**config.mk**
```make
export PLATFORM = asap7
export DESIGN_NAME = elevator_car
export DESIGN_NICKNAME = d
export VERILOG_FILES = /design/src/rtl/elevator_car.sv
export SDC_FILE = /design/constraint.sdc
export NUM_CORES = 1
export LEC_CHECK = 0
export BUFFER_PORTS_ARGS = -buffer_cell BUFx2_ASAP7_75t_R
export CORE_MARGIN = 1
export CORE_UTILIZATION = 42
export CORNER = TC
export DETAILED_ROUTE_END_ITERATION = 8
export GPL_TIMING_DRIVEN = 0
export PLACE_DENSITY = 0.75
export SLEW_MARGIN = 0
export SYNTH_ARGS = -nofsm -noshare
export SYNTH_HDL_FRONTEND = slang
export SYNTH_SLANG_ARGS = --single-unit
export TNS_END_PERCENT = 100
```
**constraint.sdc**
```tcl
# times in ps, capacitances in fF
create_clock -name clk -period 1110 [get_ports clk]
set_input_delay 222 -clock clk [delete_from_list [all_inputs] [get_ports clk]]
set_output_delay 222 -clock clk [all_outputs]
set_load 5 [all_outputs]
```
**src/rtl/elevator_car.sv**
```systemverilog
// Per-car motion and door controller: walks the car floor by floor toward its
// assigned hall calls and latched cabin requests, stopping to open the door.
module elevator_car #(
  parameter int MOVE_CYCLES = 4,
  parameter int DOOR_CYCLES = 3,
  parameter int RESET_FLOOR = 1
) (
  input  logic        clk,
  input  logic        reset,
  input  logic [13:0] floorButtonIn,
  input  logic [6:0]  cabinButton,
  output logic [2:0]  currentFloor,
  output logic [1:0]  direction,
  output logic [13:0] floorButtonOut,
  output logic [6:0]  cabinPending,
  output logic        doorOpen
);
  localparam int MW = (MOVE_CYCLES > 1) ? $clog2(MOVE_CYCLES) : 1;
  localparam int DW = (DOOR_CYCLES > 1) ? $clog2(DOOR_CYCLES) : 1;
  localparam logic [MW-1:0] MOVE_LAST = MW'(MOVE_CYCLES - 1);
  localparam logic [DW-1:0] DOOR_LAST = DW'(DOOR_CYCLES - 1);
  localparam logic [1:0] DIR_STOP = 2'b00;
  localparam logic [1:0] DIR_UP   = 2'b10;
  localparam logic [1:0] DIR_DOWN = 2'b01;

  typedef enum logic [1:0] {S_IDLE, S_MOVE, S_DOOR} state_e;

  state_e          state_q;
  logic [2:0]      floor_q;
  logic [1:0]      dir_q;
  logic            door_q;
  logic [MW-1:0]   mcnt_q;
  logic [DW-1:0]   dcnt_q;
  logic [13:0]     hall_q;
  logic [6:0]      cab_q;

  logic [6:0]  hall_up, hall_dn, req, cur_oh, step_oh;
  logic [6:0]  clr_up, clr_dn, clr_cab, cab_d;
  logic [13:0] clr_hall, hall_d;
  logic [2:0]  floor_step;
  logic        above_cur, below_cur, beyond_step, here_req;
  logic        arrive, stop_arr, door_hit, match_up, match_dn, go_up, go_dn;

  // Bit gi of each per-floor vector stands for floor gi+1.
  genvar gi;
  generate
    for (gi = 0; gi < 7; gi++) begin : g_floor
      assign hall_up[gi]        = floorButtonIn[2*gi+1];
      assign hall_dn[gi]        = floorButtonIn[2*gi];
      assign req[gi]            = cab_q[gi] | hall_up[gi] | hall_dn[gi];
      assign clr_hall[2*gi+1]   = clr_up[gi];
      assign clr_hall[2*gi]     = clr_dn[gi];
    end
  endgenerate

  function automatic logic any_above(input logic [6:0] r, input logic [2:0] f);
    logic a;
    a = 1'b0;
    for (int i = 0; i < 7; i++) if (i >= int'(f)) a = a | r[i];
    return a;
  endfunction

  function automatic logic any_below(input logic [6:0] r, input logic [2:0] f);
    logic b;
    b = 1'b0;
    for (int i = 0; i < 7; i++) if (i + 1 < int'(f)) b = b | r[i];
    return b;
  endfunction

  always_comb begin
    cur_oh      = 7'(7'd1 << (floor_q - 3'd1));
    floor_step  = (dir_q == DIR_UP) ? floor_q + 3'd1 : floor_q - 3'd1;
    step_oh     = 7'(7'd1 << (floor_step - 3'd1));
    above_cur   = any_above(req, floor_q);
    below_cur   = any_below(req, floor_q);
    beyond_step = (dir_q == DIR_UP) ? any_above(req, floor_step) : any_below(req, floor_step);
    here_req    = |(req & cur_oh);
    arrive      = (state_q == S_MOVE) && (mcnt_q == MOVE_LAST);
    stop_arr    = (|(cab_q & step_oh)) | !beyond_step |
                  ((dir_q == DIR_UP) ? (|(hall_up & step_oh)) : (|(hall_dn & step_oh)));
    // A stationary door (entered from IDLE) accepts calls in either direction.
    match_up    = (dir_q != DIR_DOWN);
    match_dn    = (dir_q != DIR_UP);
    door_hit    = (state_q == S_DOOR) &&
                  ((|((cab_q | cabinButton) & cur_oh)) |
                   (match_up && (|(hall_up & cur_oh))) |
                   (match_dn && (|(hall_dn & cur_oh))));
    go_up       = above_cur && ((dir_q != DIR_DOWN) || !below_cur);
    go_dn       = below_cur && ((dir_q == DIR_DOWN) || !above_cur);

    clr_up  = '0;
    clr_dn  = '0;
    clr_cab = '0;
    case (state_q)
      S_IDLE: if (here_req) begin
        clr_up  = cur_oh;
        clr_dn  = cur_oh;
        clr_cab = cur_oh;
      end
      S_MOVE: if (arrive && stop_arr) begin
        clr_cab = step_oh;
        if (dir_q == DIR_UP || !beyond_step) clr_up = step_oh;
        if (dir_q == DIR_DOWN || !beyond_step) clr_dn = step_oh;
      end
      S_DOOR: if (door_hit) begin
        clr_cab = cur_oh;
        if (match_up) clr_up = cur_oh;
        if (match_dn) clr_dn = cur_oh;
      end
      default: ;
    endcase

    hall_d = floorButtonIn & ~clr_hall;
    cab_d  = (cab_q | cabinButton) & ~clr_cab;
  end

  always_ff @(posedge clk) begin
    if (reset) begin
      state_q <= S_IDLE;
      floor_q <= 3'(RESET_FLOOR);
      dir_q   <= DIR_STOP;
      door_q  <= 1'b0;
      mcnt_q  <= '0;
      dcnt_q  <= '0;
      hall_q  <= '0;
      cab_q   <= '0;
    end else begin
      hall_q <= hall_d;
      cab_q  <= cab_d;
      case (state_q)
        S_IDLE: begin
          dir_q <= DIR_STOP;
          if (here_req) begin
            state_q <= S_DOOR;
            door_q  <= 1'b1;
            dcnt_q  <= '0;
          end else if (above_cur || below_cur) begin
            state_q <= S_MOVE;
            dir_q   <= above_cur ? DIR_UP : DIR_DOWN;
            mcnt_q  <= '0;
          end
        end
        S_MOVE: begin
          if (arrive) begin
            floor_q <= floor_step;
            mcnt_q  <= '0;
            if (stop_arr) begin
              state_q <= S_DOOR;
              door_q  <= 1'b1;
              dcnt_q  <= '0;
            end
          end else begin
            mcnt_q <= mcnt_q + 1'b1;
          end
        end
        S_DOOR: begin
          if (door_hit) begin
            dcnt_q <= '0;
          end else if (dcnt_q == DOOR_LAST) begin
            door_q <= 1'b0;
            mcnt_q <= '0;
            if (go_up) begin
              state_q <= S_MOVE;
              dir_q   <= DIR_UP;
            end else if (go_dn) begin
              state_q <= S_MOVE;
              dir_q   <= DIR_DOWN;
            end else begin
              state_q <= S_IDLE;
              dir_q   <= DIR_STOP;
            end
          end else begin
            dcnt_q <= dcnt_q + 1'b1;
          end
        end
        default: state_q <= S_IDLE;
      endcase
    end
  end

  assign currentFloor   = floor_q;
  assign direction      = dir_q;
  assign floorButtonOut = hall_q;
  assign cabinPending   = cab_q;
  assign doorOpen       = door_q;
endmodule

```
==> reports/metrics.csv, run 1 <==
metric,value,unit
status,"complete, no violations",
die_x,12.0,um
crit_path_end,floorButtonOut[1],
synth_flop_cell,DFFHQNx1,
cpPeakStageDelay,39,ps
r2r_cells,11,
gp_congestion,0.708,
crit_required,1149,ps
netlist_instances,361,
grt.total_usage,9.64,%
avgSynthCellArea,0.115,um^2
synth_seq_cells,33,
powerDensity,3030,nW/um^2
synthDistinctLibCells,39,
maxSlewViolCount,0,
fin_util,50.1,%
routedWlPerCell,2.34,um
wl_m2,370,um
m4_length,196,um
cp-end-kind,register,
num_vias,3869,
r2r_setup_slack,688,ps
p_leak,45.8,nW
max_slew_margin,73.3,%
timing.rr.start,currentFloor[1],
hold_viol_final,0,
die_area,143,um^2
syn2layout_area_growth,15.5,%
cts_tree,done,
fin_hold_ws,61.1,ps
syn_nets,384,
antenna_left,0,
cts_buffers,5,
cts_sinks,33,
worst-slew-pin-transition,85.6,ps
crit_slowest_cell,OR4x1,
routed_via_density,7.90,
clock_skew,6.06,ps
grt_max_degree,11,
fp.dieH,12.0,um
cts_setup_buffers,0,
dr.pass1.iters,4,
rows,36,
fin_setup_tns,0,ps
fin_crit,492,ps
cts-root-buf,BUFx2,
io-pin-count,50,
layout_common_cells,"69 x BUFx2, 40 x INVx1, 35 x OA21x2, 33 x DFFHQNx1, 31 x AND2x2",
path_clk_slew,33,ps
cts_resized,0,
wl_m3,516,um
h-tree-depth,2,
grt_pass1_vias,3518,
synth_warnings,1,
crit_path_start,floorButtonIn[9],
insertion_delay,55,ps
rsz0062_at_grt,false,
async_flop_share,0,%
hold_depth,1,
cp_max_fo,8,
hold_path_class,register to register,
path_cells,BUFx2 -> NOR3x1 -> OR4x1 -> AO32x1 -> AO32x1 -> NOR3x1 -> OA211x2 -> BUFx6f -> OR5x1 -> AND4x2,
startpoint_type,primary input,
hold_buffers,0,
yosysSeqAreaShare,23.1,%
coreArea,96.1,um^2
diodes,0,
grt_pass1_wl,1730,um
finalSetupViolCount,0,
hpwl,886,um
fin_nets,440,
hold_start,doorOpen,
crit_arrival,531,ps
drt-total-wl,1150,um
dpl.cell_count,482,
period_share,44.3,%
stdcell_count,490,
first_iter_violations,144,
path_class,primary input to register,
drv_cap,0,
max_freq,2.03,GHz
synth.cell_area,41.6,um^2
io_buffers,49,
route.detailed.drc,0,
clk_path_buf_depth,2,
fill_cells,507,
r2r-end,floorButtonOut[1],
grt_overflow,0,
final_common_cell,BUFx2,
vdd_ir_drop_max,1120,uV
start_util,43.4,%
layout-drive-gt1-share,48.8,%
finalPower,0.146,mW
-- worst min path at each step --
stage	to
global route	doorOpen
global placement	doorOpen
detailed placement	doorOpen
finish	doorOpen
floorplan	doorOpen
CTS	doorOpen
-- cells by family after synthesis --
kind of cell    synth area share [%]
compound gates                  33.3
flops                           23.1
buf+inv                         9.14
xor+xnor                        1.16
simple gates                    33.3
-- Yosys cell counts (2+ instances only) --
library cell / n / area [um^2]
AND4x1: 9 / 0.919
NOR3x1: 6 / 0.962
OR4x1: 14 / 1.43
NAND2x1: 16 / 1.40
OR3x1: 17 / 1.49
AND2x2: 31 / 2.71
XNOR2x2: 3 / 0.481
OR5x1: 5 / 0.583
AND4x2: 2 / 0.233
AND3x1: 16 / 1.40
INVx1: 40 / 1.75
OAI21x1: 2 / 0.233
NOR2x1: 13 / 1.14
OR2x2: 14 / 1.22
AO22x1: 3 / 0.394
AOI211x1: 2 / 0.350
AO221x1: 3 / 0.437
BUFx6f: 5 / 0.729
OA211x2: 24 / 2.80
AOI21x1: 10 / 1.17
OA31x2: 4 / 0.875
OA21x2: 35 / 3.57
AO21x1: 13 / 1.14
AO32x1: 11 / 1.28
AO33x2: 3 / 0.437
DFFHQNx1: 33 / 9.62
BUFx2: 15 / 1.09
-- final cells by class --
class | instances | area [um^2] | share of cell area [%]
timing repair buffer | 49 | 3.57 | 7.42
buffer | 20 | 1.82 | 3.79
multi-input combinational | 265 | 28.2 | 58.6
clock buffer | 8 | 0.802 | 1.67
sequential | 33 | 9.62 | 20.0
tap | 72 | 2.10 | 4.36
inverter | 43 | 1.98 | 4.12
-- power breakdown --
group / internal [mW] / switching (mW)
combinational: 0.0332 / 0.0451
clock: 0.0116 / 0.0126
sequential: 0.0415 / 0.00185
-- per-stage QoR --
| step | instance area (um^2) | setup slack (ps) |
|---|---|---|
| after global placement | 47.3 | 564 |
| after floorplan | 41.6 | 612 |
| after detailed placement | 47.3 | 567 |
| after CTS | 48.1 | 624 |
| after global routing | 48.1 | 612 |
| final | 48.1 | 618 |
-- sequential cells by signal (all words and copies together), names as in the netlist --
| register | flops |
|---|---|
| state_q | 2 |
| direction | 2 |
| mcnt_q | 2 |
| doorOpen | 1 |
| currentFloor | 3 |
| dcnt_q | 2 |
| floorButtonOut | 14 |
| cabinPending | 7 |
-- metal layers --
metal	track usage (%)	vias up
M1	-	1436
M2	22.0	1952
M3	19.0	412
M4	2.99	67
M5	3.10	2
M6	0	0
M7	0	-
-- worst max-delay path, delay by kind of cell --
| kind | cells | cell delay [ps] |
|---|---|---|
| AND/OR/NAND/NOR | 5 | 155 |
| buffers and inverters | 2 | 44 |
| AO/OA/AOI/OAI | 3 | 106 |
Power figures use the tool's default switching activity.
==> run 2, diff against run 1 <==
--- a/config.mk
+++ b/config.mk
@@ -11,7 +11,7 @@
 export CORNER = TC
 export DETAILED_ROUTE_END_ITERATION = 8
 export GPL_TIMING_DRIVEN = 0
-export PLACE_DENSITY = 0.75
+export PLACE_DENSITY = 0.77
 export SLEW_MARGIN = 0
 export SYNTH_ARGS = -nofsm -noshare
 export SYNTH_HDL_FRONTEND = slang
==> constraint.sdc (replaced) <==
# times in ps, capacitances in fF
create_clock -name clk -period 410 [get_ports clk]
set_input_delay 82 -clock clk [delete_from_list [all_inputs] [get_ports clk]]
set_output_delay 82 -clock clk [all_outputs]
set_load 5 [all_outputs]
==> reports/metrics.csv, run 2 (synthesized netlist as in run 1, its figures left out) <==
metric,value,unit,change
pre_cts_ws,-6.39,ps,-574 ps
hold_buffers,0,,unchanged
finalPower,0.406,mW,+180%
hold_viol_final,0,,unchanged
grt.total_usage,9.55,%,-0.092 points
first_iter_violations,180,,+25%
antenna_left,0,,unchanged
critPathTopFamily,compound AO/OA/AOI/OAI gates,,
crit_required,450,ps,-699 ps
finalInstanceArea,49.5,um^2,+2.9%
grt_pass1_vias,3518,,unchanged
grt_overflow,0,,unchanged
die_x,12.0,um,unchanged
max_slew_margin,73.3,%,about the same
fin_hold_ws,51.0,ps,-10.1 ps
r2r_setup_slack,4,ps,-684 ps
grt_max_degree,11,,unchanged
r2r_cells,10,,-1
routedWlPerCell,2.30,um,-1.6%
gp_congestion,0.710,,+0.17%
drv_cap,0,,unchanged
h-tree-depth,2,,unchanged
crit_buf_inv,1,,-1
hold_path_class,primary input to register,,
layout-drive-gt1-share,51.3,%,+2.5 points
coreArea,96.1,um^2,unchanged
rows,36,,unchanged
cp_num_cells,10,,unchanged
io-pin-count,50,,unchanged
die_area,143,um^2,unchanged
status,"complete, no violations",,
insertion_delay,55,ps,about the same
fin_ws,4.37,ps,-613 ps
rsz0062_at_grt,true,,
clk_path_buf_depth,2,,unchanged
crit_path_end,cabinPending[5],,
finalSetupViolCount,0,,unchanged
startpoint_type,register,,
cts_sinks,33,,unchanged
dpl.cell_count,482,,unchanged
crit_arrival,446,ps,-85 ps
cts-root-buf,BUFx2,,
p_leak,48.7,nW,+6.4%
clock_skew,6.90,ps,+0.842 ps
worst-slew-pin-transition,85.6,ps,+0.00516 ps
start_util,43.4,%,unchanged
fp.dieH,12.0,um,unchanged
cpPeakStageDelay,74,ps,+35 ps
fin_crit,406,ps,
vdd_ir_drop_max,3210,uV,+190%
placed_area,47.3,um^2,unchanged
layout_common_cells,"68 x BUFx2, 39 x INVx1, 35 x OA21x2, 32 x DFFHQNx1, 30 x AND2x2",,
fin_nets,453,,+3.0%
dr.pass1.iters,4,,unchanged
fin_util,51.6,%,+1.5 points
routed_via_density,7.84,,-0.67%
fin_setup_tns,0,ps,unchanged
crit_path_start,currentFloor[1],,
powerDensity,8210,nW/um^2,+170%
cts_tree,done,,
io_buffers,49,,unchanged
path_clk_slew,36,ps,+4 ps
diodes,0,,unchanged
num_vias,3945,,+2.0%
cts_buffers,5,,unchanged
crit_slowest_cell,DFFHQNx1,,
syn2layout_area_growth,18.9,%,
final_common_cell,BUFx2,,
r2r-end,cabinPending[5],,
maxSlewViolCount,0,,unchanged
timing.rr.start,currentFloor[1],,
period_share,98.9,%,
largest_reg_flops,14,,unchanged
grt_pass1_wl,1720,um,-0.29%
hpwl,878,um,-0.96%
cp-end-kind,register,,
drt-total-wl,1160,um,+1.0%
path_cells,BUFx6f -> NOR2x2 -> OA211x2 -> OR4x1 -> AO32x1 -> AO32x1 -> NOR3x1 -> OA211x2 -> OR5x1 -> AND4x2,,
route.detailed.drc,0,,unchanged
max_freq,2.47,GHz,
cp_max_fo,8,,unchanged
stdcell_count,503,,+2.7%
path_class,register to register,,
## run 2: layer usage
layer / global-route usage (%) / wire, um
M2: 21.5 / 364
M3: 18.9 / 535
M4: 3.83 / 210
M5: 2.32 / 46
M6: 0 / 2
M7: 0 / 0
## run 2: power breakdown
| group | total (mW) | leakage, nW | internal [mW] | switching (mW) |
|---|---|---|---|---|
| logic | 0.223 | 40.3 | 0.0974 | 0.126 |
| registers | 0.117 | 7.49 | 0.112 | 0.00512 |
| clock network | 0.0656 | 0.921 | 0.0313 | 0.0343 |
## run 2: worst min path at each step
stage / startpoint / end / slack, ps / cells past startpoint
global route: floorButtonIn[1] / floorButtonOut[1] / 50 / 2
CTS: floorButtonIn[1] / floorButtonOut[1] / 50 / 2
finish: floorButtonIn[1] / floorButtonOut[1] / 51 / 2
detailed placement: doorOpen / doorOpen / 63 / 1
global placement: doorOpen / doorOpen / 62 / 1
floorplan: doorOpen / doorOpen / 59 / 1
## run 2: final cells by class
type | count | area [um^2]
buffer | 19 | 1.72
clock buffer | 8 | 0.802
fill | 494 | 46.5
inverter | 43 | 2.00
multi-input combinational | 265 | 28.5
sequential | 33 | 9.64
tap | 72 | 2.10
timing repair buffer | 63 | 4.80
## run 2: repair_timing
| action | 4_1_cts | 5_1_grt |
|---|---|---|
| setup endpoints to repair | 12 | 22 |
| cloned | 1 | 0 |
| setup buffers | 3 | 10 |
| pin swaps | 5 | 14 |
| gates resized for setup | 1 | 8 |
==> run 3, diff against run 2 <==
--- a/config.mk
+++ b/config.mk
@@ -7,11 +7,11 @@
 export LEC_CHECK = 0
 export BUFFER_PORTS_ARGS = -buffer_cell BUFx2_ASAP7_75t_R
 export CORE_MARGIN = 1
-export CORE_UTILIZATION = 42
+export CORE_UTILIZATION = 45
 export CORNER = TC
 export DETAILED_ROUTE_END_ITERATION = 8
 export GPL_TIMING_DRIVEN = 0
-export PLACE_DENSITY = 0.77
+export PLACE_DENSITY_LB_ADDON = 0.05
 export SLEW_MARGIN = 0
 export SYNTH_ARGS = -nofsm -noshare
 export SYNTH_HDL_FRONTEND = slang
==> reports/metrics.csv, run 3 (synthesized netlist as in run 1, its figures left out) <==
metric,value,unit,change
cp-end-kind,register,,
grt_pass1_vias,3448,,-2.0%
hold_depth,2,,unchanged
finalSetupViolCount,2,,+2
rows,35,,-2.8%
hold_buffers,0,,unchanged
path_cells,BUFx6f -> NOR2x2 -> OA211x2 -> OR3x1 -> AO21x1 -> OR5x1 -> AND3x2 -> OA211x2 -> OR5x1 -> OA21x2,,
m4_length,177,um,-16%
num_vias,3967,,+0.56%
routed_via_density,7.97,,+1.6%
rsz0062_at_grt,true,,
gp_congestion,0.625,,-12%
io-pin-count,50,,unchanged
fin_ws,-1.62,ps,-5.99 ps
worst-slew-pin-transition,88.9,ps,+3.32 ps
dr.pass1.iters,4,,unchanged
maxSlewViolCount,0,,unchanged
placed_area,47.3,um^2,-0.12%
powerDensity,8170,nW/um^2,-0.48%
pre_cts_ws,-6.68,ps,-0.294 ps
max_slew_margin,72.2,%,-1.0 points
clock_skew,5.98,ps,-0.921 ps
multi_input_area,28.4,um^2,-0.26%
finalInstanceArea,49.2,um^2,-0.74%
layout-drive-gt1-share,51.2,%,-0.11 points
drv_cap,0,,unchanged
cts_buffers,5,,unchanged
r2r_cells,10,,unchanged
status,finished with violations,,
route.detailed.drc,0,,unchanged
crit_slowest_cell,DFFHQNx1,,
routedWlPerCell,2.48,um,+7.9%
wl_m2,468,um,+29%
fin_util,54.4,%,+2.9 points
hold_path_class,primary input to register,,
cpPeakStageDelay,77,ps,+2 ps
insertion_delay,54,ps,-2 ps
clk_path_buf_depth,2,,unchanged
fin_nets,450,,-0.66%
stdcell_count,498,,-0.99%
grt_pass1_wl,1860,um,+8.0%
io_buffers,49,,unchanged
grt_overflow,0,,unchanged
die_x,11.6,um,-2.8%
coreArea,90.3,um^2,-6.0%
period_share,100,%,+1.5 points
cp_max_fo,8,,unchanged
first_iter_violations,129,,-28%
grt.total_usage,10.9,%,+1.3 points
max_freq,2.43,GHz,-1.5%
path_clk_slew,36,ps,about the same
path_class,register to register,,
layout_common_cells,"66 x BUFx2, 39 x INVx1, 35 x OA21x2, 32 x DFFHQNx1, 30 x AND2x2",,
syn2layout_area_growth,18.1,%,
antenna_left,0,,unchanged
seqCellArea,9.64,um^2,unchanged
final_common_cell,BUFx2,,
crit_arrival,462,ps,+16 ps
fin_setup_tns,-2.71,ps,-2.71 ps
largest_reg_flops,14,,unchanged
violations,setup timing,,
dpl.cell_count,480,,-0.41%
hpwl,932,um,+6.2%
fin_crit,412,ps,+5.99 ps
grt_max_degree,11,,unchanged
cts-root-buf,BUFx2,,
startpoint_type,register,,
drt-total-wl,1240,um,+6.8%
p_leak,48.2,nW,-1.1%
start_util,46.1,%,+2.8 points
fill_cells,541,,+9.5%
h-tree-depth,2,,unchanged
vdd_ir_drop_max,2350,uV,-27%
fp.dieH,11.6,um,-2.8%
cts_sinks,33,,unchanged
hold_viol_final,0,,unchanged
wl_m3,565,um,+5.6%
crit_required,461,ps,+10 ps
die_area,135,um^2,-5.6%
cts_tree,done,,
diodes,0,,unchanged
run 3: cell count changes in the layout (fill, tap and decap cells not counted), sizes merged:
cell  before  now
BUF       90   87
run 3: per-stage QoR:
step | hold slack [ps] | power [mW]
detailed placement | 61.9 | 0.332
floorplan | 58.9 | 0.295
finish | 52.0 | 0.401
CTS | 49.8 | 0.397
global placement | 61.5 | 0.332
global route | 49.9 | 0.412
run 3: metal layers:
| layer | share of wire, % | global-route usage, % | vias to the layer above |
|---|---|---|---|
| M7 | 0 | 0 | - |
| M6 | 0 | 0 | 0 |
| M5 | 2.0 | 1.59 | 0 |
| M4 | 14 | 2.84 | 39 |
| M3 | 46 | 21.0 | 378 |
| M2 | 38 | 27.4 | 2094 |
| M1 | - | - | 1456 |
run 3: repair_timing:
item | 4_1_cts | 5_1_grt
setup endpoints to repair | 19 | 21
endpoints found under the hold margin | 0 | 0
setup buffers | 5 | 5
gates resized for setup | 2 | 9
pin swaps | 5 | 20
gates cloned | 1 | 0
run 3: critical path, delay by kind of cell, from the launching register on:
| kind | cells | cell delay (ps) |
|---|---|---|
| AOI/OAI and AO/OA | 4 | 128 |
| buffers and inverters | 1 | 30 |
| DFF | 1 | 77 |
| and+or+nand+nor | 5 | 172 |
run 3: area by class of cell:
type	count	area share, %
Timing Repair Buffer	60	9.22
Clock buffer	8	1.63
Multi-Input combinational cell	265	57.8
Buffer	19	3.56
Tap cell	70	4.15
Inverter	43	4.06
Sequential cell	33	19.6
run 3: final timing paths:
check                   start           endpoint  slack, ps
min          floorButtonIn[1]  floorButtonOut[1]         52
max           currentFloor[1]  floorButtonOut[9]         -2
max reg2reg   currentFloor[1]  floorButtonOut[9]         -2
min reg2reg          doorOpen           doorOpen         61
run 3: report_power, final:
| part | internal [mW] | total [mW] | switching, mW |
|---|---|---|---|
| clock network | 0.0314 | 0.0657 | 0.0342 |
| logic | 0.0934 | 0.218 | 0.125 |
| registers | 0.112 | 0.117 | 0.00509 |
| total | 0.237 | 0.401 | 0.164 |
